### src/rtl/hazard_forward_unit_if.sv
// Decode-to-hazard-unit bundle: decode fields in, operand selects / bank write index out.
// Latency: carries no state; the hazard unit registers selects one cycle after decode.
// Backpressure: `stall` is the only flow control; decode holds its fields while it is high.
interface hazard_forward_unit_if #(
  parameter int REG_AW = 5
);
  logic              id_valid;
  logic [REG_AW-1:0] RA_id;
  logic [REG_AW-1:0] RB_id;
  logic [REG_AW-1:0] RW_id;
  logic              wr_id;
  logic              ld_id;
  logic              imm_id;
  logic [1:0]        mux_sel_A;
  logic [1:0]        mux_sel_B;
  logic              imm_sel;
  logic [REG_AW-1:0] RW_dm;
  logic              ex_valid;
  logic              stall;

  // Decoder side: drives the decode slot, observes selects and stall.
  modport master (
    output id_valid, RA_id, RB_id, RW_id, wr_id, ld_id, imm_id,
    input  mux_sel_A, mux_sel_B, imm_sel, RW_dm, ex_valid, stall
  );

  // Hazard unit side.
  modport slave (
    input  id_valid, RA_id, RB_id, RW_id, wr_id, ld_id, imm_id,
    output mux_sel_A, mux_sel_B, imm_sel, RW_dm, ex_valid, stall
  );
endinterface

### src/rtl/hazard_forward_unit.sv
// Hazard/forwarding control: tracks 3 in-flight dests, drives operand selects, RW_dm and load-use stall.
// Latency: selects/imm_sel/ex_valid registered one cycle after decode; stall combinational same cycle.
// Backpressure: stall holds decode and shifts a bubble; HFU_FORWARDING_EN selects forwarding, else stall-until-clear.
module hazard_forward_unit #(
  parameter int REG_AW = 5
) (
  input logic              clk,
  input logic              rst,
  hazard_forward_unit_if.slave hfu
);

  typedef struct packed {
    logic              vld;
    logic              wr;
    logic [REG_AW-1:0] dest;
  } slot_t;

  // s1 = EX, s2 = DM, s3 = WB
  slot_t s1_q, s1_d, s2_q, s2_d, s3_q, s3_d;
  logic [1:0] sel_a_q, sel_a_d, sel_b_q, sel_b_d;
  logic       imm_sel_q, imm_sel_d;
  logic       ex_valid_q, ex_valid_d;
  logic       ra_used, rb_used, stall_c, issue;

  // A slot counts as a producer only when it is real, writes, and does not target the r0 sink.
  function automatic logic hit(input slot_t s, input logic [REG_AW-1:0] x, input logic used);
    return used && s.vld && s.wr && (s.dest != '0) && (s.dest == x);
  endfunction

`ifdef HFU_FORWARDING_EN
  logic s1_ld_q, s1_ld_d;

  // Nearest producer wins: EX result, then DM, then WB; otherwise the bank is current.
  function automatic logic [1:0] fwd_sel(input slot_t a, input slot_t b, input slot_t c,
                                         input logic [REG_AW-1:0] x, input logic used);
    if (hit(a, x, used))      return 2'b01;
    else if (hit(b, x, used)) return 2'b10;
    else if (hit(c, x, used)) return 2'b11;
    else                      return 2'b00;
  endfunction
`endif

  // Source usage and hazard detection from the decode slot against the in-flight slots.
  always_comb begin
    ra_used = hfu.id_valid && (hfu.RA_id != '0);
    rb_used = hfu.id_valid && !hfu.imm_id && (hfu.RB_id != '0);
`ifdef HFU_FORWARDING_EN
    // Only a load in EX cannot be forwarded in time.
    stall_c = s1_ld_q && (hit(s1_q, hfu.RA_id, ra_used) || hit(s1_q, hfu.RB_id, rb_used));
`else
    // Without forwarding, wait until every pending writer of a used source has retired.
    stall_c = hit(s1_q, hfu.RA_id, ra_used) || hit(s1_q, hfu.RB_id, rb_used) ||
              hit(s2_q, hfu.RA_id, ra_used) || hit(s2_q, hfu.RB_id, rb_used) ||
              hit(s3_q, hfu.RA_id, ra_used) || hit(s3_q, hfu.RB_id, rb_used);
`endif
    if (rst) stall_c = 1'b0;
    issue = hfu.id_valid && !stall_c;
  end

  // Tracking shift: decode (or a bubble) enters s1, older slots move down every cycle.
  always_comb begin
    s1_d = '0;
    if (issue) begin
      s1_d.vld  = 1'b1;
      s1_d.wr   = hfu.wr_id;
      s1_d.dest = hfu.RW_id;
    end
    s2_d       = s1_q;
    s3_d       = s2_q;
    ex_valid_d = issue;
    imm_sel_d  = issue && hfu.imm_id;
`ifdef HFU_FORWARDING_EN
    s1_ld_d    = issue && hfu.ld_id;
`endif
  end

  // Operand selects for the instruction entering EX; bubbles read the bank.
  always_comb begin
    sel_a_d = 2'b00;
    sel_b_d = 2'b00;
`ifdef HFU_FORWARDING_EN
    if (issue) begin
      sel_a_d = fwd_sel(s1_q, s2_q, s3_q, hfu.RA_id, ra_used);
      sel_b_d = fwd_sel(s1_q, s2_q, s3_q, hfu.RB_id, rb_used);
    end
`endif
  end

  // State registers with synchronous reset.
  always_ff @(posedge clk) begin
    if (rst) begin
      s1_q       <= '0;
      s2_q       <= '0;
      s3_q       <= '0;
      sel_a_q    <= 2'b00;
      sel_b_q    <= 2'b00;
      imm_sel_q  <= 1'b0;
      ex_valid_q <= 1'b0;
    end else begin
      s1_q       <= s1_d;
      s2_q       <= s2_d;
      s3_q       <= s3_d;
      sel_a_q    <= sel_a_d;
      sel_b_q    <= sel_b_d;
      imm_sel_q  <= imm_sel_d;
      ex_valid_q <= ex_valid_d;
    end
  end

`ifdef HFU_FORWARDING_EN
  // Load flag of the EX slot, needed only for the load-use check.
  always_ff @(posedge clk) begin
    if (rst) s1_ld_q <= 1'b0;
    else     s1_ld_q <= s1_ld_d;
  end
`endif

  // Bank has no write enable, so non-writers and bubbles in DM aim at r0.
  assign hfu.RW_dm     = (s2_q.vld && s2_q.wr) ? s2_q.dest : '0;
  assign hfu.mux_sel_A = sel_a_q;
  assign hfu.mux_sel_B = sel_b_q;
  assign hfu.imm_sel   = imm_sel_q;
  assign hfu.ex_valid  = ex_valid_q;
  assign hfu.stall     = stall_c;

endmodule

### src/flat_wrapper.sv
// flat-port wrapper written by rule: the top's interface ports become plain ports
module hazard_forward_unit_flat 
#(
  parameter int REG_AW = 5
)
  (clk, rst, hfu_id_valid, hfu_RA_id, hfu_RB_id, hfu_RW_id, hfu_wr_id, hfu_ld_id, hfu_imm_id, hfu_mux_sel_A, hfu_mux_sel_B, hfu_imm_sel, hfu_RW_dm, hfu_ex_valid, hfu_stall);
  hazard_forward_unit_if #(.REG_AW(REG_AW)) hfu_i ();
  input logic clk;
  input logic rst;
  input wire logic [$bits(hfu_i.id_valid)-1:0] hfu_id_valid;
  input wire logic [$bits(hfu_i.RA_id)-1:0] hfu_RA_id;
  input wire logic [$bits(hfu_i.RB_id)-1:0] hfu_RB_id;
  input wire logic [$bits(hfu_i.RW_id)-1:0] hfu_RW_id;
  input wire logic [$bits(hfu_i.wr_id)-1:0] hfu_wr_id;
  input wire logic [$bits(hfu_i.ld_id)-1:0] hfu_ld_id;
  input wire logic [$bits(hfu_i.imm_id)-1:0] hfu_imm_id;
  output wire logic [$bits(hfu_i.mux_sel_A)-1:0] hfu_mux_sel_A;
  output wire logic [$bits(hfu_i.mux_sel_B)-1:0] hfu_mux_sel_B;
  output wire logic [$bits(hfu_i.imm_sel)-1:0] hfu_imm_sel;
  output wire logic [$bits(hfu_i.RW_dm)-1:0] hfu_RW_dm;
  output wire logic [$bits(hfu_i.ex_valid)-1:0] hfu_ex_valid;
  output wire logic [$bits(hfu_i.stall)-1:0] hfu_stall;
  assign hfu_i.id_valid = hfu_id_valid;
  assign hfu_i.RA_id = hfu_RA_id;
  assign hfu_i.RB_id = hfu_RB_id;
  assign hfu_i.RW_id = hfu_RW_id;
  assign hfu_i.wr_id = hfu_wr_id;
  assign hfu_i.ld_id = hfu_ld_id;
  assign hfu_i.imm_id = hfu_imm_id;
  assign hfu_mux_sel_A = hfu_i.mux_sel_A;
  assign hfu_mux_sel_B = hfu_i.mux_sel_B;
  assign hfu_imm_sel = hfu_i.imm_sel;
  assign hfu_RW_dm = hfu_i.RW_dm;
  assign hfu_ex_valid = hfu_i.ex_valid;
  assign hfu_stall = hfu_i.stall;
  hazard_forward_unit #(.REG_AW(REG_AW)) u_core (.clk(clk), .rst(rst), .hfu(hfu_i));
endmodule
### config.mk
export PLATFORM = ihp-sg13g2
export DESIGN_NAME = hazard_forward_unit_flat
export DESIGN_NICKNAME = d
export VERILOG_FILES = /design/src/rtl/hazard_forward_unit_if.sv /design/src/rtl/hazard_forward_unit.sv /design/src/flat_wrapper.sv
export SDC_FILE = /design/constraint.sdc
export NUM_CORES = 1
export LEC_CHECK = 0
export ABC_AREA = 1
export BUFFER_PORTS_ARGS = -buffer_cell sg13g2_buf_2
export CORE_ASPECT_RATIO = 1.25
export CORE_MARGIN = 20
export CORE_UTILIZATION = 45
export DETAILED_ROUTE_END_ITERATION = 8
export PLACE_DENSITY = 0.81
export SETUP_SLACK_MARGIN = 0.1
export SYNTH_ARGS = -nofsm -noshare
export SYNTH_HDL_FRONTEND = slang
export SYNTH_SLANG_ARGS = --single-unit
export TNS_END_PERCENT = 30
### constraint.sdc
create_clock -name clk -period 1.1 [get_ports clk]
set_input_delay 0.055 -clock clk [delete_from_list [all_inputs] [get_ports clk]]
set_output_delay 0.055 -clock clk [all_outputs]
set_load 0.05 [all_outputs]
; After elaboration in Yosys (flattened, before gate mapping)
; Index checks and enable logic that the tools add are counted.
[word_totals]
reg_bits = 23
output_inout_bits = 12
in_bits = 21
elab_cells = 64
[classes]
bitwise = 1
eq_ne = 6
muxes = 3
n_reduce_logical = 43
[op_table]
columns = op, count
row1 = 5-bit equality test, 6
row2 = 1-bit logical AND, 30
row3 = 5-bit nonzero test, 5
row4 = 7-bit two-way mux, 1
row5 = 1-bit logical OR, 5
row6 = 5-bit two-way mux, 1
row7 = 1-bit zero test, 2
row8 = 2-bit OR reduction, 1
row9 = 1-bit two-way mux, 1
row10 = 1-bit NOT, 1

; Longest topological paths before layout
; Gate-level depths: netlist (run 1).
[logic_depth]
depth_word = 17
mapped_depth = 10
depth_no_buf = 9

; Worst setup path before layout (run 1)
; No wires, ideal clock.
[synth_timing]
kind = register -> output
from = register u_core.s2_q[0] (netlist bit)
to = output port hfu_stall
required_ns = 1.045
arrival_time_ns = 0.930
slack_ns = 0.115
path_stages_with_launch = 7
path_buffers = 0
path_cell_list = dfrbpq_1 -> xor2_1 -> nor3_1 -> nand3b_1 -> nand2_1 -> nand2_2 -> a21oi_1
[synth_via]
elab_chain_len = 8
[synth_rtl]
columns = item, line_no
row1 = from (decl), hazard_forward_unit.sv:19  ; slot_t s1_q, s1_d, s2_q, s2_d, s3_q, s3_d;
row2 = from (signal assigned), hazard_forward_unit.sv:93  ; s2_q <= '0;
row3 = from (signal assigned), hazard_forward_unit.sv:101  ; s2_q <= s2_d;
row4 = 5-bit nonzero test, hazard_forward_unit.sv:27  ; return used && s.vld && s.wr && (s.dest != '0) && (s.dest == x);
row5 = 1-bit logical AND (2 in a row), hazard_forward_unit.sv:27
row6 = 1-bit logical OR, hazard_forward_unit.sv:52  ; stall_c = hit(s1_q, hfu.RA_id, ra_used) || hit(s1_q, hfu.RB_id, rb_used) ||
row7 = 1-bit logical OR (*) (2 in a row), hazard_forward_unit.sv:53  ; hit(s2_q, hfu.RA_id, ra_used) || hit(s2_q, hfu.RB_id, rb_used) ||
row8 = 1-bit logical OR (*), hazard_forward_unit.sv:54  ; hit(s3_q, hfu.RA_id, ra_used) || hit(s3_q, hfu.RB_id, rb_used);
row9 = 1-bit two-way mux (*), hazard_forward_unit.sv:56  ; if (rst) stall_c = 1'b0;
row10 = to (decl), flat_wrapper.sv:22  ; output wire logic [$bits(hfu_i.stall)-1:0] hfu_stall;
; Every way passes the cells marked *; elsewhere a longest branch is shown, timed or not.

; Final worst setup path (run 1)
; Same ends and word-level chain as after synthesis.

==> results of run 1 <==
final timing paths:
check                         to            from
setup reg to reg  u_core.s1_q[1]  u_core.s1_q[1]
hold reg to reg   u_core.s2_q[5]  u_core.s1_q[5]
setup / recovery       hfu_stall  u_core.s2_q[0]
hold / removal    u_core.s1_q[0]    hfu_RW_id[0]
cells by family (layout without fill, tap and decap cells):
kind of cell / count (synthesis) / in the layout / synth area share [%]
compound gates: 5 / 5 / 2.20
buf+inv: 18 / 51 / 5.02
simple gates: 71 / 71 / 27.9
xor+xnor: 28 / 28 / 17.6
flops: 22 / 22 / 46.6
other cells: 2 / 26 / 0.628
flip-flops by register name (all words and copies together) (netlist names):
name / cells
u_core.s2_q: 7
u_core.s1_q: 6
u_core.hfu.imm_sel: 1
u_core.hfu.ex_valid: 1
u_core.s3_q: 7
cell usage after synthesis, drive strengths merged:
| cell type | n | area share (%) |
|---|---|---|
| nor2 | 23 | 7.7 |
| nand2 | 16 | 5.8 |
| nor3 | 3 | 1.2 |
| nand2b | 2 | 1.0 |
| dfrbpq | 22 | 47 |
| inv | 12 | 2.8 |
| xnor2 | 11 | 6.9 |
| buf | 6 | 2.2 |
| nand3b | 1 | 0.55 |
| tiehi | 1 | 0.31 |
| a21oi | 5 | 2.2 |
| nor2b | 18 | 8.5 |
| nand3 | 7 | 2.7 |
| xor2 | 17 | 11 |
| nor4 | 1 | 0.47 |
| tielo | 1 | 0.31 |
metal layers:
| metal | vias to the layer above | GRT usage, % | wire (um) |
|---|---|---|---|
| Metal1 | 550 | - | - |
| Metal3 | 8 | 6.53 | 1540 |
| Metal5 | - | 0 | 0 |
| Metal2 | 348 | 12.6 | 2260 |
| Metal4 | 0 | 0 | 49 |
cell type report:
class | count | share of cell area [%]
clock buffers | 5 | 2.53
clock inverters | 2 | 0.380
inverters | 12 | 2.47
multi-input cells | 104 | 39.0
flip-flops and latches | 22 | 38.1
tie cells | 26 | 6.58
repair buffers | 32 | 10.9
power by group:
| group | internal (mW) | switching, mW |
|---|---|---|
| clock | 0.173 | 0.168 |
| combinational | 0.0796 | 0.0914 |
| sequential | 1.11 | 0.0115 |
repair_timing:
action | CTS | global route
pin swaps | 1 | 3
setup buffers | 1 | 0
hold endpoints to repair | 0 | 0
resized for setup | 1 | 16
endpoints found under the setup margin | 9 | 9
worst max-delay path, stage by stage, from the launching register on:
cell             delay (ps)
sg13g2_dfrbpq_2         210
sg13g2_xor2_1           110
sg13g2_nor3_1           120
sg13g2_nand3_1          100
sg13g2_nand2_1           60
sg13g2_nand2_2           60
sg13g2_a21oi_2          100
sg13g2_buf_8            110
metrics by stage:
step                      util [%]  std cells
after floorplan                  -        170
after global placement        56.1        195
after detailed placement      56.1        195
after CTS                     58.3        203
after global routing          59.4        203
final                         59.4        203
==> run summary, run 1 <==
The worst-case hold slack is 24.5 ps. The worst hold path belongs to the class in2reg. The tools report the number of max-fanout violations in the final report as 0. Entering global routing, the biggest net connects 9 pins.

After floorplanning, the core was divided into 20 placement rows. Tap insertion was completed with 0 tapcells. Summed over all layers, the global routing overflow is 0. The total of buffers placed on input and output ports is 27. STA classifies the critical path endpoint as a primary output. Each instance of the synthesized netlist takes up on average 15.8 um^2. The final reports fail on negative setup slack.

The part of the Yosys area used for sequential elements is 46.6%, and the die footprint is 12,500 um^2. In the layout the commonest cells are sg13g2_buf_2 (26), sg13g2_tiehi (22), sg13g2_nor2_1 (19). Summing all flip-flop and latch instances after layout gives 1090 um^2. The number of antenna-violating nets in the routed design is 0, and the period utilization is 101%. The area used by multi-input combinational logic was 1120 um^2; the worst setup slack after layout was -14.7 ps. Buffers inserted to repair hold after CTS numbered 0. Synthesis produced 146 cells.

The placed wire-length estimate after detailed placement is 3220 um. The library cell used most frequently in the layout, excluding fill and tap cells, is sg13g2_buf_2. The number of slew-limit violations in the final report is 0, and the number of cells on the worst reg-to-reg path is 9. The total wire length after detailed routing was 3850 um. In this run the static leakage power is 136 nW.

At the pin with the least slew margin, the transition time is 174 ps. The relative area change from synthesis to final layout was 24.1%. The register bit total from synthesis is 22. The tools report the clock latency of the later-clocked register in the worst-skew pair as 190 ps. The cell sitting at the root of the clock tree is a sg13g2_buf_4. The initial antenna violation count was 0; the detailed-route DRC error count was 0. The number of top-level design ports is 33, and the number of cells traversed by the worst hold path is 2. Count of unique library cells instantiated by Yosys: 22. The H-tree was split into 2 levels.

The minimum period implied by the final worst setup slack is 1110 ps. The first global-routing pass estimated 5930 um of wire. The count of filler cells inserted in the layout was 269.

The required time reported for the critical path endpoint is 1040 ps, and the achievable clock frequency is 0.897 GHz. The worst setup path is of the reg2out kind. The total routing usage reported by global routing came out at 4.57%. The critical path startpoint category is a register. The run gives 47.9% as the effective utilization at floorplan. The first TritonRoute pass finished after 4 iterations. The via-per-instance ratio came out at 4.46. The setup violation total in the final timing report is 1.

The number of endpoints with negative hold slack in the final report was 0; the largest driver fanout on the critical path was 4. After synthesis the cells add up to 2310 um^2. After detailed routing, the average wire length per cell comes to 18.9 um.

Number of sinks driven by the clock tree: 22. Overall power consumption after layout is estimated at 1.63 mW. The logs give 960 for the number of global-route vias before repair and 1060 ps for the critical path arrival.

The summed area of non-filler cells in the final layout is 2870 um^2, and the final sum of negative setup slack is -14.7 ps. The worst pin sits at a relative slew slack of 93.1%. The first-iteration detailed-routing DRC count is 47. In this run the deepest clock path goes through 2 buffers. The maximum VDD drop is 8190 uV. At the end of the flow, the number of nets in the layout was 224. The run finished, with violations left.

TritonCTS built the clock tree. The run gives 1 as the yosys synthesis warning count. The share of cells above drive strength 1 is 32.0%. Setup repair after global routing could not meet its margin everywhere. From left edge to right edge, the die measures 104 um. Placement-stage worst setup slack: -85.5 ps.

The tool flagged a number of max-cap violations equal to 0. The final route contains 906 vias. Total power density per cell area: 569 nW/um^2.

TritonCTS created 5 clock buffers. In this run the standard cell core region covers 4830 um^2. The logs give 130 ps for the register-to-register setup slack and 2710 um^2 for the instance area after placement. The worst clock skew is 5.42 ps, and the post-CTS clock slew at the launch and capture registers of the worst setup and hold paths is 40 ps.

At the end of routability-driven placement, the weighted congestion stood at 0.495. The repair_antennas step left the layout with diodes totalling 0. The die is 120 um tall.
No activity file was read; power rests on OpenSTA's default activity.
==> run 2, diff against run 1 <==
MAX_ROUTING_LAYER = Metal4   (was unset)
==> run 2 against run 1 <==
- non-clock buffer count increased by 3
- utilization increased by 0.98 points
- power increased by 0.45%
- clock power about the same
- the flow still finishes with violations (negative setup slack)
- cell count increased by 1.5%
- register-to-register slack got worse by 60 ps
- largest cell class unchanged
- sequential power about the same
- global-route usage increased by 1.9 points
- worst setup slack improved by 14 ps
- die area unchanged
- largest power group unchanged
- cell area increased by 1.6%
==> run summary, run 2 (synthesis gave the netlist of run 1 again) <==
STA classifies the critical path startpoint as a register. The area of the core was 4830 um^2 (unchanged); the share of cells above drive strength 1 was 33.5% (+1.5 points). From synthesis to final layout, the design area changed by 26.1%. The Metal4 usage is 0% (unchanged).

Setup repair after global routing could not meet its margin everywhere. The number of max-fanout violations in the final report was 0 (unchanged). The total routing usage reported by global routing is 6.50% (+1.9 points), and the actual slew at the worst max-slew pin is 174 ps (-0.0806 ps). The leading cell type in the layout, fill and taps excluded is sg13g2_buf_2. In this run the worst hold path is classified as in2reg. For the worst clock skew, the log shows 4.32 ps (-1.11 ps). The area of all sequential standard cells came out at 1100 um^2 (+0.66%). The checks that failed: negative setup slack. The number of antenna-violating nets in the routed design is 0 (unchanged).

The tree is rooted in a sg13g2_buf_4. The worst setup path is captured at a primary output. For the worst setup slack after layout, the log shows -1.00 ps (+13.7 ps). The logs give 195 (unchanged) for the cell count after placement and 60.4% (+0.98 points) for the utilization of the core after routing. The die boundary width came out at 104 um (unchanged). The first-pass GRT wire length came out at 5970 um (+0.61%).

The maximum number of pins on one net before global-route repair was 9 (unchanged). The worst setup path is of the reg2out kind. Post-CTS clock slew at the launch and capture registers of the worst setup and hold paths: 40 ps (about the same).

The run gives 6.24% (-0.29 points) as the Metal3 track demand over resource. The total CTS buffers was 5 (unchanged); the die extent in y was 120 um (unchanged). The tools report the total Metal3 wirelength after detailed routing as 1520 um (-0.91%). The first-iteration detailed-routing DRC count was 48 (+2.1%).

The logs give 1050 ps (about the same) for the critical path arrival and -1.00 ps (+13.7 ps) for the final sum of negative setup slack. For the number of top-level design ports, the log shows 33 (unchanged). The minimum period implied by the final worst setup slack works out to 1100 ps (-13.7 ps). Per-cell routed wire length: 18.7 um (-1.0%). The maximum VDD drop was 8190 uV (about the same). The filler-free cell count of the finished design was 206 (+1.5%). The largest incremental delay on the critical path is 210 ps (about the same). Leaving out fill and tap cells, the most frequent cells in the layout are sg13g2_buf_2 (26), sg13g2_tiehi (22), sg13g2_nor2_1 (19). In the final layout, the registers with the most flip-flops are u_core.s2_q x7, u_core.s3_q x7, u_core.s1_q x6. The Metal4 wirelength from detailed routing came out at 89 um (+82%). The slowest stage of the critical path is the sg13g2_dfrbpq_2 cell. The tools report the number of sinks driven by the clock tree as 22 (unchanged). The logs give 1120 um^2 (unchanged) for the area used by multi-input combinational logic and 47.9% (unchanged) for the effective utilization at floorplan. For the fraction of Metal2 tracks used by global routing, the log shows 13.4% (+0.72 points).

Metal2 is the most crowded layer. Via-per-instance ratio: 4.49 (+0.50%). The flow ran to the end, but the final reports show violations. The period utilization was 100% (-1.2 points); the number of buffers and inverters on the critical path was 1 (unchanged).

Top cell family by delay on the critical path: simple AND/OR/NAND/NOR gates. The detailed-route DRC error count was 0 (unchanged). The first-pass detailed-route iteration total came out at 3 (-1).

The placement-stage worst setup slack was -85.5 ps (unchanged). The worst-case hold slack was 23.6 ps (-0.891 ps). The depth of the CTS H-tree came out at 2 (unchanged). TritonCTS built the clock tree. Via count: 924 (+2.0%). The required time reported for the critical path endpoint was 1040 ps (about the same); the placed wire-length estimate after detailed placement was 3220 um (unchanged). The antenna diode instance count is 0 (unchanged), and the total power density per cell area is 563 nW/um^2 (-1.2%). The achievable clock frequency came out at 0.908 GHz (+1.2%).

The number of slew-limit violations in the final report was 0 (unchanged); the tap cell instance count was 0 (unchanged). The die footprint was 12,500 um^2 (unchanged). The run gives 190 ps (about the same) as the clock latency of the later-clocked register in the worst-skew pair. The run gives 2250 um (-0.40%) as the post-route Metal2 wirelength. The number of global-route vias before repair was 969 (+0.94%). The leakage dissipation was 133 nW (-1.7%). Largest driver fanout on the critical path: 4 (unchanged).

For the reported max-cap violation count, the log shows 0 (unchanged). The residual overflow from global routing was 0 (unchanged); the remaining max-slew budget at the tightest pin was 93.1% (about the same). Clock tree buffer depth: 2 (unchanged). The count of filler cells inserted in the layout was 268 (-0.37%); the total of buffers placed on input and output ports was 27 (unchanged). The run gives 70 ps (-60 ps) as the register-to-register setup slack. Placer's final routability congestion estimate: 0.610 (+23%). Walking the worst path, the cells encountered are xor2_1 -> nor3_1 -> nand3_1 -> nand2_1 -> nand2_2 -> a21oi_2 -> buf_8.

The tools report the total wire length after detailed routing as 3860 um (+0.44%). The logs give 0 (unchanged) for the initial antenna violation count and 1 (unchanged) for the setup violation total in the final timing report. The net total in the final layout came out at 227 (+1.3%). The number of endpoints with negative hold slack in the final report was 0 (unchanged); the number of core rows was 20 (unchanged).
## run 2: changes by cell type in the layout (fill, tap and decap cells not counted), sizes merged
cell and delta:
buf +1, dlygate4sd3 +2
## run 2: routing by layer
metal / part of all wire, % / vias up
Metal2: 58 / 361
Metal4: 2.3 / 0
Metal5: 0 / -
Metal1: - / 555
Metal3: 39 / 8
## run 2: stage by stage
step,instance area [um^2],total power [mW]
CTS,2810,1.64
detailed placement,2710,1.29
finish,2920,1.64
floorplan,2490,1.24
global placement,2710,1.29
global route,2920,1.70
## run 2: report_power, final
group	internal, mW	total (mW)	switching, mW
sequential	1.11	1.12	0.0114
combinational	0.0835	0.176	0.0922
clock	0.173	0.342	0.169
## run 2: path summary, 6_finish.rpt
| check | from | endpoint | cells past startpoint |
|---|---|---|---|
| worst max-delay path | u_core.s2_q[0] | hfu_stall | 7 |
| worst min-delay path | hfu_wr_id | u_core.s1_q[5] | 2 |
| worst max register to register | u_core.s1_q[1] | u_core.s1_q[1] | 10 |
| worst min register to register | u_core.s1_q[5] | u_core.s2_q[5] | 1 |
## run 2: repair_timing
item | 4_1_cts | 5_1_grt
setup buffers | 1 | 1
pin swaps | 1 | 8
resized for setup | 1 | 20
hold buffers | 0 | 2
cloned | 0 | 0
hold endpoints to repair | 0 | 2
endpoints found under the setup margin | 9 | 9
## run 2: cell type report
| class | count | share of cell area [%] |
|---|---|---|
| Clock buffer | 5 | 2.49 |
| Inverter | 12 | 2.43 |
| Clock inverter | 2 | 0.373 |
| Sequential cell | 22 | 37.8 |
| Timing Repair Buffer | 35 | 12.1 |
| Tie cell | 26 | 6.47 |
| Multi-Input combinational cell | 104 | 38.4 |
==> run 3, diff against run 2 <==
PLACE_DENSITY = 0.69   (was 0.81)
==> run 3 against run 2 <==
- the flow still finishes with violations (negative setup slack)
- non-clock buffer count grew 1
- sequential cell count is the same
- largest power group unchanged
- sequential share of layout area shrank 0.10 points
- critical endpoint unchanged
- hold slack gained 1.2 ps
- sequential power is essentially flat
- register-to-register slack lost 50 ps
- clock skew grew 0.82 ps
- worst setup slack lost 25 ps
- critical path depth grew 1
- first-iteration DRC count shrank 15%
- power shrank 0.18%
==> run summary, run 3 (synthesis gave the netlist of run 1 again) <==
The logs give 6.61% (+0.11 points) for the total routing usage reported by global routing and 9 (unchanged) for the maximum number of pins on one net before global-route repair. The leading cell type in the layout, fill and taps excluded is sg13g2_buf_2. The required time reported for the critical path endpoint is 1040 ps (about the same). The worst register-to-register path begins at u_core.s3_q[0].

The checks that failed: negative setup slack. The residual overflow from global routing is 0 (unchanged), and the number of sinks driven by the clock tree is 22 (unchanged). Share of cells above drive strength 1: 31.4% (-2.1 points). The run gives 0.623 (+2.1%) as the placer's final routability congestion estimate.

The per-cell routed wire length was 19.6 um (+4.3%); the number of cells traversed by the worst hold path was 2 (unchanged). The die boundary width was 104 um (unchanged); the instance area after placement was 2710 um^2 (unchanged). The logs give 280 (+4.5%) for the count of filler cells inserted in the layout and 47.9% (unchanged) for the effective utilization at floorplan.

The net total in the final layout was 228 (+0.44%). The tools report the number of slew-limit violations in the final report as 0 (unchanged). Reported max-cap violation count: 0 (unchanged). The capture point of the worst reg-to-reg path was u_core.s1_q[4]. The tools report the first-pass GRT wire length as 6310 um (+5.7%). The total CTS buffers is 5 (unchanged). The tools report the origin of the worst min-delay path as hfu_RW_id[0]. The summed area of non-filler cells in the final layout is 2900 um^2 (-0.56%), and the overall power consumption is 1.64 mW (-0.18%). The flow ran to the end, but the final reports show violations. The die extent in y was 120 um (unchanged). The logs give 4050 um (+4.8%) for the total wire length after detailed routing and 1,025 (+5.8%) for the number of global-route vias before repair. The worst hold path terminates at u_core.s1_q[0]. The minimum period implied by the final worst setup slack is 1130 ps (+24.8 ps), and the total power density per cell area is 565 nW/um^2 (+0.38%). The run gives -25.8 ps (-24.8 ps) as the worst setup slack after layout. The number of core rows is 20 (unchanged), and the post-route Metal2 wirelength is 2440 um (+8.6%). The tools report the setup violation total in the final timing report as 1 (unchanged). For the register-to-register setup slack, the log shows 20 ps (-50 ps). Antenna diode instance count: 0 (unchanged). The Metal4 wirelength from detailed routing was 29 um (-67%). The tools report the number of max-fanout violations in the final report as 0 (unchanged). The tap cell instance count is 0 (unchanged), and the number of cells on the worst reg-to-reg path is 10 (unchanged).

STA classifies the critical path startpoint as a register. Total Metal3 wirelength after detailed routing: 1580 um (+3.6%). CTS placed an instance of sg13g2_buf_4 at the clock tree root. The actual slew at the worst max-slew pin is 154 ps (-19.3 ps). The critical path arrival came out at 1070 ps (+20 ps). The run gives 4 (+1) as the first-pass detailed-route iteration total. The via-per-instance ratio came out at 4.61 (+2.7%). The die footprint is 12,500 um^2 (unchanged), and the post-CTS clock slew at the launch and capture registers of the worst setup and hold paths is 50 ps (about the same). The largest driver fanout on the critical path was 2 (-2); the number of hold-repair buffers added at the cts stage was 0 (unchanged).

Detailed-route DRC error count: 0 (unchanged). The final sum of negative setup slack is -25.8 ps (-24.8 ps), and the first-iteration detailed-routing DRC count is 41 (-15%). The placed wire-length estimate after detailed placement came out at 3390 um (+5.3%). The library cells used most frequently in the layout, excluding fill and tap cells, are sg13g2_buf_2 (26), sg13g2_tiehi (22), sg13g2_nor2_1 (19). Relative to the synthesized area, the layout overhead comes to 25.4%. The maximum VDD drop came out at 5650 uV (-31%). The run gives 5.14 ps (+0.823 ps) as the worst clock skew.

TritonCTS built the clock tree. The largest registers in the layout are u_core.s2_q x7, u_core.s3_q x7, u_core.s1_q x6. The achievable clock frequency is 0.888 GHz (-2.2%). The kind of critical path is reg2out.

The number of antenna-violating nets in the routed design was 0 (unchanged); the number of top-level design ports was 33 (unchanged). Area of the core: 4830 um^2 (unchanged). The worst setup path is captured at a primary output.

The path type of the worst min-delay path is in2reg. The clock latency of the later-clocked register in the worst-skew pair came out at 190 ps (about the same). The period utilization was 102% (+2.3 points); the remaining max-slew budget at the tightest pin was 93.8% (+0.77 points). Leakage dissipation: 132 nW (-0.66%).

Total of buffers placed on input and output ports: 27 (unchanged). The number of endpoints with negative hold slack in the final report was 0 (unchanged); the clock tree buffer depth was 2 (unchanged). For the via count, the log shows 954 (+3.2%). The depth of the CTS H-tree is 2 (unchanged). The run gives 0 (unchanged) as the initial antenna violation count.

Setup repair after global routing could not meet its margin everywhere.
[run 3: power breakdown]
group / total, mW / switching (mW) / internal [mW]
clock: 0.342 / 0.169 / 0.173
sequential: 1.12 / 0.0119 / 1.11
combinational: 0.174 / 0.0938 / 0.0805
[run 3: metrics by stage]
| stage | cells | setup slack (ps) | hold WS [ps] | utilization [%] |
|---|---|---|---|---|
| after floorplan | 170 | 115 | 111 | - |
| after global placement | 195 | -35.0 | 219 | 56.1 |
| after detailed placement | 195 | -106 | 220 | 56.1 |
| after CTS | 207 | -2.91 | 18.7 | 59.9 |
| after global routing | 207 | -92.6 | 7.94 | 60.1 |
| final | 207 | -25.8 | 24.7 | 60.1 |
[run 3: how the worst max path moves through the flow]
stage	cells after the start	slack (ps)	from	endpoint
2_1_floorplan	6	120	u_core.s2_q[0]	hfu_stall
3_3_place_gp	7	-30	u_core.s2_q[1]	u_core.s1_q[1]
3_5_place_dp	10	-110	hfu_RB_id[1]	u_core.s1_q[4]
4_1_cts	8	-3	u_core.s3_q[0]	hfu_stall
5_1_grt	8	-90	u_core.s3_q[0]	hfu_stall
6_report	8	-30	u_core.s3_q[0]	hfu_stall
[run 3: worst max-delay path, cell delays in order, from the launching register on]
cell,delay [ps]
sg13g2_dfrbpq_2,200
sg13g2_xnor2_1,110
sg13g2_nand2_1,90
sg13g2_nor2_2,80
sg13g2_nand3_1,110
sg13g2_nand2_2,60
sg13g2_a21oi_2,40
sg13g2_a21oi_2,80
sg13g2_buf_8,110
[run 3: layer usage]
layer / part of all wire, % / vias up / GRT usage, %
Metal1: - / 557 / -
Metal2: 60 / 389 / 13.1
Metal3: 39 / 8 / 6.70
Metal4: 0.72 / 0 / 0
Metal5: 0 / - / -
[run 3: layout make-up]
class                   count  area [um^2]  area share [%]
repair buffers             36          341            11.8
multi-input cells         104         1130            38.9
inverters                  12         67.1            2.32
tie cells                  26          189            6.51
clock buffers               5         72.6            2.50
flip-flops and latches     22         1090            37.7
clock inverters             2         10.9           0.375
[run 3: repair_timing]
action | CTS | global route
gates resized for setup | 14 | 2
endpoints found under the setup margin | 9 | 9
pin swaps | 7 | 4
setup buffers | 5 | 0
